[src/rtl/alu_add_logic_pkg.sv]
// Shared opcode encodings and status-flag bit positions for the add/logic execute slice.
package alu_add_logic_pkg;

   localparam logic [5:0] OP_ADD = 6'b000110;
   localparam logic [5:0] OP_AND = 6'b001011;
   localparam logic [5:0] OP_XOR = 6'b001110;

   localparam int unsigned FLAG_N = 3;
   localparam int unsigned FLAG_Z = 2;
   localparam int unsigned FLAG_C = 1;
   localparam int unsigned FLAG_V = 0;

endpackage

[src/rtl/alu_add_logic_unit_add_flags_core.sv]
// Combinational WIDTH-bit adder producing the sum and its {N,Z,C,V} flags.
module add_flags_core
   import alu_add_logic_pkg::*;
#(
   parameter int unsigned WIDTH = 32
) (
   input  logic [WIDTH-1:0] a_i,
   input  logic [WIDTH-1:0] b_i,
   output logic [WIDTH-1:0] sum_o,
   output logic [3:0]       flags_o
);

   logic [WIDTH:0] sum_ext;

   always_comb begin
      sum_ext = {1'b0, a_i} + {1'b0, b_i};
      sum_o   = sum_ext[WIDTH-1:0];
      flags_o = '0;
      flags_o[FLAG_N] = sum_ext[WIDTH-1];
      flags_o[FLAG_Z] = (sum_ext[WIDTH-1:0] == '0);
      flags_o[FLAG_C] = sum_ext[WIDTH];
      // Overflow: like-signed operands producing a result of the other sign.
      flags_o[FLAG_V] = (a_i[WIDTH-1] == b_i[WIDTH-1]) && (sum_ext[WIDTH-1] != a_i[WIDTH-1]);
   end

endmodule

[src/rtl/alu_add_logic_unit.sv]
// Registered ADD/AND/XOR execute slice with a 4-bit {N,Z,C,V} status register.
// Define ALU_LOGIC_FLAGS_EN to let AND/XOR with s=1 update the status register.
module alu_add_logic_unit
   import alu_add_logic_pkg::*;
#(
   parameter int unsigned WIDTH = 32
) (
   input  logic             clk,
   input  logic             rst,
   input  logic             in_valid,
   input  logic [5:0]       opcode,
   input  logic [WIDTH-1:0] a,
   input  logic [WIDTH-1:0] b,
   input  logic             s,
   output logic [WIDTH-1:0] result,
   output logic [3:0]       cpsr,
   output logic             out_valid,
   output logic             op_err
);

   logic [WIDTH-1:0] sum;
   logic [3:0]       add_flags;
   logic [WIDTH-1:0] result_d, result_q;
   logic [3:0]       cpsr_d, cpsr_q;
   logic             out_valid_d, out_valid_q;
   logic             op_err_d, op_err_q;

   add_flags_core #(.WIDTH(WIDTH)) u_add_flags_core (
      .a_i    (a),
      .b_i    (b),
      .sum_o  (sum),
      .flags_o(add_flags)
   );

   always_comb begin
      result_d    = result_q;
      cpsr_d      = cpsr_q;
      op_err_d    = op_err_q;
      out_valid_d = 1'b0;
      if (in_valid) begin
         out_valid_d = 1'b1;
         op_err_d    = 1'b0;
         unique case (opcode)
            OP_ADD: begin
               result_d = sum;
               if (s) cpsr_d = add_flags;
            end
            OP_AND: result_d = a & b;
            OP_XOR: result_d = a ^ b;
            default: begin
               result_d = '0;
               op_err_d = 1'b1;
            end
         endcase
`ifdef ALU_LOGIC_FLAGS_EN
         if (s && (opcode == OP_AND || opcode == OP_XOR)) begin
            cpsr_d         = '0;
            cpsr_d[FLAG_N] = result_d[WIDTH-1];
            cpsr_d[FLAG_Z] = (result_d == '0);
         end
`endif
      end
   end

   always_ff @(posedge clk or posedge rst) begin
      if (rst) begin
         result_q    <= '0;
         cpsr_q      <= '0;
         out_valid_q <= 1'b0;
         op_err_q    <= 1'b0;
      end else begin
         result_q    <= result_d;
         cpsr_q      <= cpsr_d;
         out_valid_q <= out_valid_d;
         op_err_q    <= op_err_d;
      end
   end

   assign result    = result_q;
   assign cpsr      = cpsr_q;
   assign out_valid = out_valid_q;
   assign op_err    = op_err_q;

endmodule

[config.mk]
export PLATFORM = ihp-sg13g2
export DESIGN_NAME = alu_add_logic_unit
export DESIGN_NICKNAME = d
export VERILOG_FILES = /design/src/rtl/alu_add_logic_pkg.sv /design/src/rtl/alu_add_logic_unit_add_flags_core.sv /design/src/rtl/alu_add_logic_unit.sv
export SDC_FILE = /design/constraint.sdc
export NUM_CORES = 1
export LEC_CHECK = 0
export ABC_AREA = 1
export ABC_CLOCK_PERIOD_IN_PS = 4700
export BUFFER_PORTS_ARGS = -buffer_cell sg13g2_buf_4
export CORE_ASPECT_RATIO = 0.75
export CORE_MARGIN = 22
export CORE_UTILIZATION = 55
export DETAILED_ROUTE_END_ITERATION = 10
export HOLD_SLACK_MARGIN = 0.05
export PLACE_DENSITY = 0.92
export SETUP_SLACK_MARGIN = 0.5
export SYNTH_ARGS = -nofsm -noshare
export SYNTH_HDL_FRONTEND = slang
export SYNTH_SLANG_ARGS = --single-unit
[constraint.sdc]
create_clock -name clk -period 4.7 [get_ports clk]
set_input_delay 0.47 -clock clk [delete_from_list [all_inputs] [get_ports clk]]
set_output_delay 0.47 -clock clk [all_outputs]
set_load 0.005 [all_outputs]
After elaboration in Yosys (flattened, before gate mapping)
Cells that the tools add are included.
W data, S select, Z words.
{ "word_totals": {"rom_bits": 0, "ram_bits": 0, "register_bits": 38, "inputBits": 74, "output_inout_bits": 38, "memories": 0, "latch_bits": 0} }
{ "op_classes": {"eq_ne": 5, "n_bitwise": 2, "n_shift": 0, "div_mod_pow": 0, "n_lt_le_gt_ge": 0, "n_addsub": 1, "mul": 0, "muxes": 3, "n_reduce_logical": 4} }
{ "ops": {"columns": ["operator", "n"], "rows": [
  ["$pmux W32 S3", 1],
  ["$add A32 B32 Y33", 1],
  ["$and A32 B32 Y32", 1],
  ["$logic_not A32 Y1", 1],
  ["$xor A32 B32 Y32", 1],
  ["$eq A6 B4 Y1 const B", 2],
  ["$eq A6 B3 Y1 const B", 1],
  ["$reduce_and A3 Y1", 1],
  ["$reduce_or A3 Y1", 1],
  ["$mux W1", 2],
  ["$eq A1 B1 Y1", 1],
  ["$logic_and A1 B1 Y1", 1],
  ["$ne A1 B1 Y1", 1]
]} }

Depth between registers and ports, before layout
Gate-level depths: netlist of run 1.
{ "logic_depth": {"word_depth": 3, "mapped_depth": 37, "ltp_nobuf": 36} }

Cells and area by module
Synthesis of run 1 repeated with hierarchy kept, for this count alone.
{ "hier_totals": {"cells_unflattened": 727, "area_unflattened_um2": 7580.6} }
{ "by_module_without_submodules": {"columns": ["mod", "seq_area_each_um2", "instances", "cells_each", "area_per_inst_um2"], "rows": [
  ["alu_add_logic_unit", 1861.6, 1, 408, 4806.3],
  ["add_flags_core", 0.0, 1, 319, 2774.2]
]} }

Worst setup path after synthesis of run 1
Ideal clock, no wire load.
{ "synth_timing": {"kind": "in2reg", "startpoint": "input opcode[4]", "endpoint": "register cpsr_q[2] (netlist: cpsr[2])", "path_stages": 28, "setup_ns": 0.116, "slack_ns": 2.174, "arrival_ns": 2.409, "path_cell_list": "nor2_2 nand4_1 nor2_2 nand3_1 buf_4 nor4_2 nand2b_1 nor2_2 nand2_2 nor2_2 nand2_1 nor2_2 nand2_2 nor2_2 nand2_1 nor2_2 nand2_2 nor2_2 nand3_1 nor3_1 nand3_1 nor3_2 nand3_1 nor2_2 nand3_1 nor2_2 nand2_2 nand2_2"} }
{ "synth_lines": {"columns": ["element", "line_no", "rtl"], "rows": [
  ["start, declared", "alu_add_logic_unit.sv:11", "input logic [5:0] opcode,"],
  ["end signal, assigned", "alu_add_logic_unit.sv:73", "cpsr_q <= cpsr_d;"],
  ["end, declared", "alu_add_logic_unit.sv:24", "logic [3:0] cpsr_d, cpsr_q;"]
]} }

==> results of run 1 <==
[cell usage in the layout (no fill, tap or decap)]
master / instances
nor4_2: 1
o21ai_1: 17
inv_2: 3
nor2b_2: 1
xnor2_1: 20
nand4_1: 1
or2_1: 4
and2_1: 1
nor2_1: 85
xor2_1: 5
nor3_2: 1
a221oi_1: 25
buf_4: 120
nand3_1: 24
inv_1: 105
nor3_1: 5
a21o_1: 2
a22oi_1: 26
nor2_2: 11
dfrbpq_1: 38
nor2b_1: 2
buf_1: 24
nand2_2: 45
and3_1: 1
nand2_1: 94
nand2b_1: 15
a21oi_1: 29
nand2b_2: 1
[registers in the layout, indices dropped and copies added (netlist names)]
| name | cells |
|---|---|
| out_valid | 1 |
| cpsr | 4 |
| op_err | 1 |
| result | 32 |
[worst max-delay path: stages]
cell and delay, ns:
buf_4 0.06, inv_1 0.05, nand4_1 0.21, nor2_2 0.11, nand3_1 0.32, nor4_2 0.20, nand2b_1 0.09, nor2_2 0.06
nand2_2 0.05, nor2_2 0.05, nand2_1 0.06, nor2_2 0.06, nand2_2 0.05, nor2_2 0.05, nand2_1 0.06, nor2_2 0.06
nand2_2 0.05, nor2_2 0.05, nand3_1 0.08, nor3_1 0.10, nand3_1 0.11, nor3_2 0.08, nand3_1 0.09, nor2_2 0.07
nand3_1 0.10, nor2_2 0.07, nand2_2 0.05, nand2_2 0.03
[power by group]
part / internal [W] / switching [W]
sequential: 0.000456 / 0.00000792
combinational: 0.000106 / 0.000122
clock: 0.0000715 / 0.0000793
[per-layer routing]
layer	share of wire, %	vias up	track usage, %	routed length [um]
Metal1	-	2130	-	-
Metal2	53	1863	23.7	8620
Metal3	42	164	13.9	6720
Metal4	4.8	2	0.210	781
Metal5	0.050	-	0	8
[final cells by class]
type	instances	area, um2
multi-input combinational	416	3910
timing repair buffer	135	1790
fill	569	3080
sequential	38	1860
inverter	106	582
clock inverter	2	10.9
clock buffer	9	131
[logic make-up (layout without fill, tap and decap cells)]
group / after synthesis / after routing / synth area share (%)
buffers and inverters: 123 / 252 / 11.4
DFF: 38 / 38 / 28.6
AOI/OAI and AO/OA: 99 / 99 / 16.7
xor gates and xnor gates: 25 / 25 / 5.57
and+or+nand+nor: 292 / 292 / 37.8
[final timing paths]
kind                                   end  depth (start not counted)  slack [ns]        from
worst max-delay path               cpsr[2]                         28        1.92   opcode[0]
worst min register to register   result[4]                          2        0.30   result[4]
worst max register to register  result[31]                          2        4.24  result[31]
worst min-delay path             result[4]                          2        0.30   result[4]
max in group asynchronous          cpsr[1]                          4        3.57         rst
min in group asynchronous       result[18]                          2        0.58         rst
[stage by stage]
step           cells  setup slack [ns]  instance area (um2)  hold slack [ns]
6_report         706              1.92                 8280            0.299
5_1_grt          706              1.67                 8280            0.317
4_1_cts          706              1.94                 8280            0.300
3_5_place_dp     695              1.71                 8140            0.287
3_3_place_gp     695              1.84                 8140            0.283
2_1_floorplan    577              2.17                 6520            0.275
==> impl_metrics.csv, run 1 <==
group,metric,value,unit
synth,synth.area.top_cells,"dfrbpq_1 29%, nand2_1 10%, nor2_1 9.5%",
power_and_ir_drop,power_density,102,nW/um2
layout,post-route-util,72.9,%
clocking,cts_max_level,3,
placed_design,io_buffers,111,
setup_path,required,4.81,ns
timing,slew_violations,0,
grt,grt_start_max_net_pins,9,
setup_path,cp-end-kind,"flop",
synth,ys_warn_count,1,
grt,first_global_vias,4153,
clocking,cts_tree,"done",
timing,tightestPinTransition,0.347,ns
drt,first_pass_iters,5,
setup_path,critical_path_peak_fanout,8,
power_and_ir_drop,p_leak,246,nW
timing,max_freq,360,MHz
synth,synth-main-ff-cell,"dfrbpq_1",
synth,yosysMostFrequentCell,"inv_1",
floorplan,rows,24,
clocking,cts_root_buffer,"buf_4",
timing,slew_headroom,86.1,%
floorplan,ios,112,
clocking,postCtsSetupBuffers,0,
clocking,cts_sinks,38,
timing,finalCritPeriodShare,59.1,%
floorplan,core-area,11400,um2
synth,avgSynthCellArea,11.3,um2
drt,ant_nets,0,
drt,avgRoutedWirePerCell,22.8,um
clocking,postCtsHoldBufs,0,
timing,hold_viol_final,0,
clocking,clkTransAtPathRegs,0.04,ns
drt,vias_per_cell,5.89,
grt,grt_usage,9.16,%
synth,yosysUniqueCellTypes,30,
synth,synth_top_cells_by_count,"103 x inv_1, 94 x nand2_1, 85 x nor2_1",
setup_path,worstSetupStartpointType,"input pin",
drt,drt_iter0_drc,271,
synth,synth_area_leader_cell,"dfrbpq_1",
synth,synth_nets,651,
drt,wirelength,16.1,mm
timing,fin_setup_tns,0,ns
layout,antenna-diode-count,0,
floorplan,die_h,138,um
placed_design,gp_congestion,0.522,
status,outcome,"finished clean",
power_and_ir_drop,ir_drop,0.00265,V
timing,setup_viol,0,
floorplan,die_area,23500,um2
clocking,cts_buffer_depth,2,
timing,final.min_clock_period,2.78,ns
layout,drive_above_1_share,25.9,%
timing,drv_fanout,0,
clocking,clock_latency,0.22,ns
synth,synth.top_cell.area_share,28.6,%
floorplan,nWellTaps,0,
drt,drc_errors,0,
grt,grt-ovfl-total,0,
synth,synth.cell_area,6520,um2
layout,syn_to_final_growth,27.1,%
clocking,cts_resized,0,
setup_path,crit_arrival,2.89,ns
timing,rsz0062_at_grt,"no",
synth,synth-seq-area-share,28.6,%
synth,synthCells,577,
synth,synth_seq_cells,38,
grt,grt_pass1_wl,25.5,mm
floorplan,initial_core_util,57.3,%
layout,nets,780,
drt,dr_total_vias,4159,
timing,clock_skew,0,ns
hold_path,hold_path.class,"flop to flop",
clocking,cts-buffers-inserted,9,
grt,antenna_found_initial,0,
floorplan,fp.dieW,170,um
placed_design,dp_hpwl,13.9,mm
setup_path,critical_path_class,"input pin to flop",
job,cap_viol_max_count,0,
power_and_ir_drop,finalPower,0.000843,W
No activity file was read; power rests on OpenSTA's default activity.
==> run 2: changes to the inputs <==
Settings changed: ABC_CLOCK_PERIOD_IN_PS 4700 to 2850.
Clock period 4.7 ns to 2.85 ns, I/O delays scaled along.
==> run 2 against run 1 <==
Worst hold slack worse by 0.020 ns. Clock power up 66%. Global-route usage up 0.57 points. Register-to-register slack worse by 1.9 ns. Clock skew unchanged. Utilization up 6.5 points. Die area unchanged. Worst setup slack worse by 1.8 ns. Routed wire length up 19%. Clock-buffer cell count unchanged. Via count up 13%. Critical endpoint is now cpsr[0].
==> impl_metrics.csv, run 2 (synthesized netlist as in run 1, its figures left out) <==
group,metric,value,unit
setup_path,reg2reg_depth,2,
setup_path,slowest_stage,"nand4_1",
floorplan,ios,112,
layout,multi_input_area,4000,um2
clocking,cts_sinks,38,
placed_design,gp_congestion,0.521,
timing,hold_viol_final,0,
hold_path,hold_path.class,"input pin to flop",
setup_path,crit_arrival,2.80,ns
timing,slew_headroom,89.1,%
layout,fillers,480,
grt,first_global_vias,4277,
timing,slew_violations,0,
layout,mostFrequentLayoutCell,"buf_4",
clocking,cts_buffer_depth,2,
floorplan,initial_core_util,57.3,%
hold_path,worstHoldPathCells,3,
layout,register_area,1860,um2
setup_path,cp-end-kind,"flop",
setup_path,r2r_slack,2.32,ns
placed_design,io_buffers,111,
layout,antenna-diode-count,0,
clocking,cts_root_buffer,"buf_4",
timing,finalCritPeriodShare,94.9,%
setup_path,critPathMaxStageDelay,0.21,ns
layout,drive_above_1_share,28.5,%
timing,fin_hold_ws,0.279,ns
layout,largest_register_ffs,32,
timing,fin_setup_tns,0,ns
setup_path,required,2.95,ns
floorplan,rows,24,
drt,ant_nets,0,
timing,clock_skew,0,ns
drt,dr_total_vias,4692,
setup_path,worstSetupStartpointType,"input pin",
setup_path,crit_buf_inv,26,
clocking,cts-buffers-inserted,9,
grt,grt_pass1_wl,26.6,mm
timing,max_freq,370,MHz
floorplan,nWellTaps,0,
power_and_ir_drop,ir_drop,0.00262,V
floorplan,core-area,11400,um2
floorplan,die_area,23500,um2
job,cap_viol_max_count,0,
drt,avgRoutedWirePerCell,24.8,um
power_and_ir_drop,p_leak,222,nW
clocking,cts_max_level,3,
power_and_ir_drop,power_density,158,nW/um2
hold_path,min_from,"in_valid",
setup_path,r2r-end,"result[27]",
setup_path,critical_path.top_delay_family,"buffers and inverters",
timing,tightestPinTransition,0.273,ns
drt,first_pass_iters,5,
setup_path,crit_top_cell,"buf_1",
drt,drc_errors,0,
timing,setup_viol,0,
drt,drt_iter0_drc,394,
timing,rsz0062_at_grt,"yes",
timing,final.min_clock_period,2.70,ns
timing,drv_fanout,0,
clocking,clkTransAtPathRegs,0.04,ns
setup_path,critical_path_class,"input pin to flop",
grt,grt_start_max_net_pins,9,
grt,grt_usage,9.73,%
power_and_ir_drop,finalPower,0.00142,W
floorplan,fp.dieW,170,um
drt,wirelength,19.2,mm
layout,syn_to_final_growth,38.5,%
drt,vias_per_cell,6.05,
setup_path,critical_path_peak_fanout,7,
grt,antenna_found_initial,0,
layout,nets,849,
setup_path,reg2reg_from,"result[27]",
status,outcome,"finished clean",
grt,grt-ovfl-total,0,
floorplan,die_h,138,um
clocking,clock_latency,0.22,ns
clocking,cts_tree,"done",
placed_design,dp_hpwl,13.6,mm
hold_path,min_to,"result[31]",
layout,final_cell_mix,"118 x buf_4, 102 x inv_1, 83 x nor2_1, 81 x buf_1, 78 x nand2_1",
[run 2: repair_timing]
item                                    4_1_cts  5_1_grt
endpoints found under the setup margin        3       35
resized for setup                             3       48
setup buffers                                41       27
pin swaps                                     1       13
hold buffers                                  0        0
[run 2: layer usage]
metal   vias to the layer above  track usage [%]  routed length, um
Metal1                     2264                -                  -
Metal5                        -                0                 34
Metal3                      308             13.9               7540
Metal2                     2112             25.2               9350
Metal4                        8             1.32               2280
[run 2: report_power, final]
part           internal, W  switching, W
registers         0.000752     0.0000131
clock network     0.000118      0.000132
logic             0.000189      0.000218
[run 2: cell type report]
| type | count | share of cell area, % |
|---|---|---|
| clock inverter | 2 | 0.121 |
| clock buffer | 9 | 1.45 |
| inverter | 106 | 6.55 |
| multi-input combinational | 416 | 44.4 |
| sequential | 38 | 20.6 |
| timing repair buffer | 204 | 26.9 |
[run 2: per-stage QoR]
stage               setup WS (ns)  instance area [um2]  instances  util, %
CTS                         0.441                 8600        748     75.7
global route                0.119                 9030        775     79.4
global placement            0.280                 8150        696     71.7
detailed placement          0.150                 8150        696     71.7
floorplan                   0.509                 6520        577        -
finish                      0.147                 9030        775     79.4
[run 2: worst max-delay path by stage]
stage | from | to | slack (ns) | cells past startpoint
after floorplan | opcode[4] | cpsr[2] | 0.51 | 28
after global placement | opcode[4] | cpsr[2] | 0.28 | 28
after CTS | opcode[4] | cpsr[2] | 0.44 | 28
after detailed placement | opcode[4] | cpsr[2] | 0.15 | 28
after global routing | opcode[4] | cpsr[1] | 0.12 | 32
final | opcode[4] | cpsr[0] | 0.15 | 31
[run 2: worst reg2reg max path, stage by stage (launching register included)]
cell      delay [ns]
dfrbpq_1        0.22
nand2_1         0.09
o21ai_1         0.07
==> run 3: changes to the inputs <==
Settings changed: CTS_BUF_LIST from default to sg13g2_buf_8.
==> run 3 against run 2 <==
Clock skew did not move. Clock-buffer cell count stayed put. Routed wire length increased by 20%. Utilization is 2.8 points higher. Largest cell class unchanged.
==> impl_metrics.csv, run 3 (synthesized netlist as in run 1, its figures left out) <==
group,metric,value,unit
timing,clock_skew,0,ns
floorplan,initial_core_util,57.3,%
drt,drt_iter0_drc,726,
timing,slew_violations,0,
grt,grt_util_metal4,3.05,%
layout,final_cell_mix,"107 x buf_4, 101 x inv_1, 84 x buf_1, 81 x nor2_1, 72 x nand2_1",
placed_design,gp_congestion,0.521,
drt,first_pass_iters,5,
layout,largest_register_ffs,32,
drt,wirelength,23.1,mm
clocking,cts_root_buffer,"buf_8",
setup_path,cp-startpoint,"opcode[5]",
hold_path,hold_path.class,"flop to flop",
grt,gr-usage-metal3,14.7,%
drt,drc_errors,0,
power_and_ir_drop,p_leak,218,nW
floorplan,fp.dieW,170,um
floorplan,nWellTaps,0,
placed_design,io_buffers,111,
drt,vias_per_cell,6.79,
timing,finalCritPeriodShare,98.3,%
power_and_ir_drop,p_sw_share,26.3,%
drt,route.metal4.wl,4.54,mm
timing,slew_headroom,89.2,%
power_and_ir_drop,switchingPower,0.000421,W
job,cap_viol_max_count,0,
setup_path,critical_path_class,"input pin to flop",
floorplan,ios,112,
setup_path,crit_arrival,2.87,ns
setup_path,critPathMaxStageDelay,0.18,ns
layout,multi_input_area,4040,um2
layout,nets,864,
drt,drt-metal2-wl,9.78,mm
clocking,clock_latency,0.17,ns
layout,mostFrequentLayoutCell,"buf_4",
setup_path,required,2.92,ns
clocking,cts_buffer_depth,2,
timing,drv_fanout,0,
timing,hold_viol_final,0,
clocking,postCtsHoldBufs,0,
power_and_ir_drop,p_clk_share,24.7,%
setup_path,crit_top_cell,"nor2_2",
power_and_ir_drop,p_comb_share,27.4,%
floorplan,die_area,23500,um2
setup_path,slowest_stage,"nor4_2",
floorplan,rows,24,
grt,grt_start_max_net_pins,9,
drt,dr_total_vias,5368,
setup_path,critical_path.top_delay_family,"simple AND/OR/NAND/NOR gates",
placed_design,dp_hpwl,13.6,mm
layout,syn_to_final_growth,43.4,%
power_and_ir_drop,ir_drop,0.00571,V
timing,max_freq,357,MHz
timing,rsz0062_at_grt,"yes",
setup_path,reg2reg_from,"result[29]",
power_and_ir_drop,p_seq_share,47.9,%
grt,busiest_layer,"Metal2",
power_and_ir_drop,internal_power,0.00118,W
grt,grt_usage,10.7,%
grt,antenna_found_initial,0,
grt,grt_pass1_wl,29.2,mm
grt,first_global_vias,4525,
clocking,cts_max_level,3,
hold_path,min_from,"result[4]",
drt,avgRoutedWirePerCell,29.2,um
setup_path,crit_buf_inv,3,
setup_path,cp-end-kind,"flop",
layout,fillers,419,
drt,wl_metal3,8.59,mm
clocking,cts_sinks,38,
timing,tightestPinTransition,0.270,ns
grt,grt-ovfl-total,0,
clocking,clkTransAtPathRegs,0.03,ns
grt,grt_use_metal2,26.9,%
timing,final.min_clock_period,2.80,ns
floorplan,core-area,11400,um2
status,outcome,"finished clean",
timing,fin_setup_tns,0,ns
floorplan,die_h,138,um
drt,ant_nets,0,
power_and_ir_drop,power_density,172,nW/um2
clocking,cts_tree,"done",
layout,register_area,1860,um2
layout,antenna-diode-count,0,
layout,post-route-util,82.2,%
clocking,cts-buffers-inserted,9,
setup_path,worstSetupStartpointType,"input pin",
timing,setup_viol,0,
setup_path,critical_path_peak_fanout,2,
layout,drive_above_1_share,30.6,%
-- run 3: cell count changes in the layout (fill, tap and decap cells not counted), moves of 2 or more --
cell	before	now
buf_8	4	16
buf_4	118	107
buf_2	8	18
nand2_1	78	72
nand2_2	61	67
buf_1	81	84
nor2_1	83	81
nor2_2	13	15
-- run 3: per-stage QoR --
step                hold WS [ns]  power, W  cells  worst slack, ns  cell area [um2]
floorplan                  0.275  0.000986    577            0.509             6520
CTS                        0.296   0.00154    767            0.393             8900
detailed placement         0.284   0.00114    696            0.150             8150
global route               0.306   0.00166    790          -0.0701             9350
global placement           0.284   0.00113    696            0.280             8150
finish                     0.291   0.00161    790           0.0480             9350
-- run 3: area by class of cell --
cell class	instances	area share (%)
clock buffers	9	2.27
clock inverters	2	0.116
inverters	106	6.39
multi-input cells	416	43.2
flip-flops and latches	38	19.9
repair buffers	219	28.1
-- run 3: power groups by stage --
stage                     sequential (W)  combinational (W)  clock (W)
final                           0.000769           0.000440   0.000396
after global routing            0.000771           0.000470   0.000415
after CTS                       0.000768           0.000383   0.000386
after detailed placement        0.000773           0.000368          0
after global placement          0.000772           0.000353          0
after floorplan                 0.000771           0.000215          0
-- run 3: final timing paths --
kind / endpoint / cells past startpoint / slack [ns]
setup / recovery: cpsr[2] / 30 / 0.05
hold / removal: result[4] / 2 / 0.29
setup reg to reg: result[29] / 2 / 2.28
hold reg to reg: result[4] / 2 / 0.29
max in group asynchronous: result[30] / 4 / 1.77
min in group asynchronous: result[18] / 2 / 0.49
-- run 3: worst reg2reg max path: cells and delay by family (launching register included) --
| kind | cells | stage delay [ns] |
|---|---|---|
| compound gates | 1 | 0.13 |
| buf+inv | 1 | 0.07 |
| flops | 1 | 0.22 |
-- run 3: metal layers --
layer	vias up	share of wire (%)
Metal3	578	37
Metal4	52	20
Metal5	-	0.72
Metal2	2440	42
Metal1	2298	-
-- run 3: what timing repair did --
item / CTS / global route
setup buffers: 60 / 23
pin swaps: 3 / 34
gates resized for setup: 17 / 58
endpoints found under the setup margin: 7 / 35
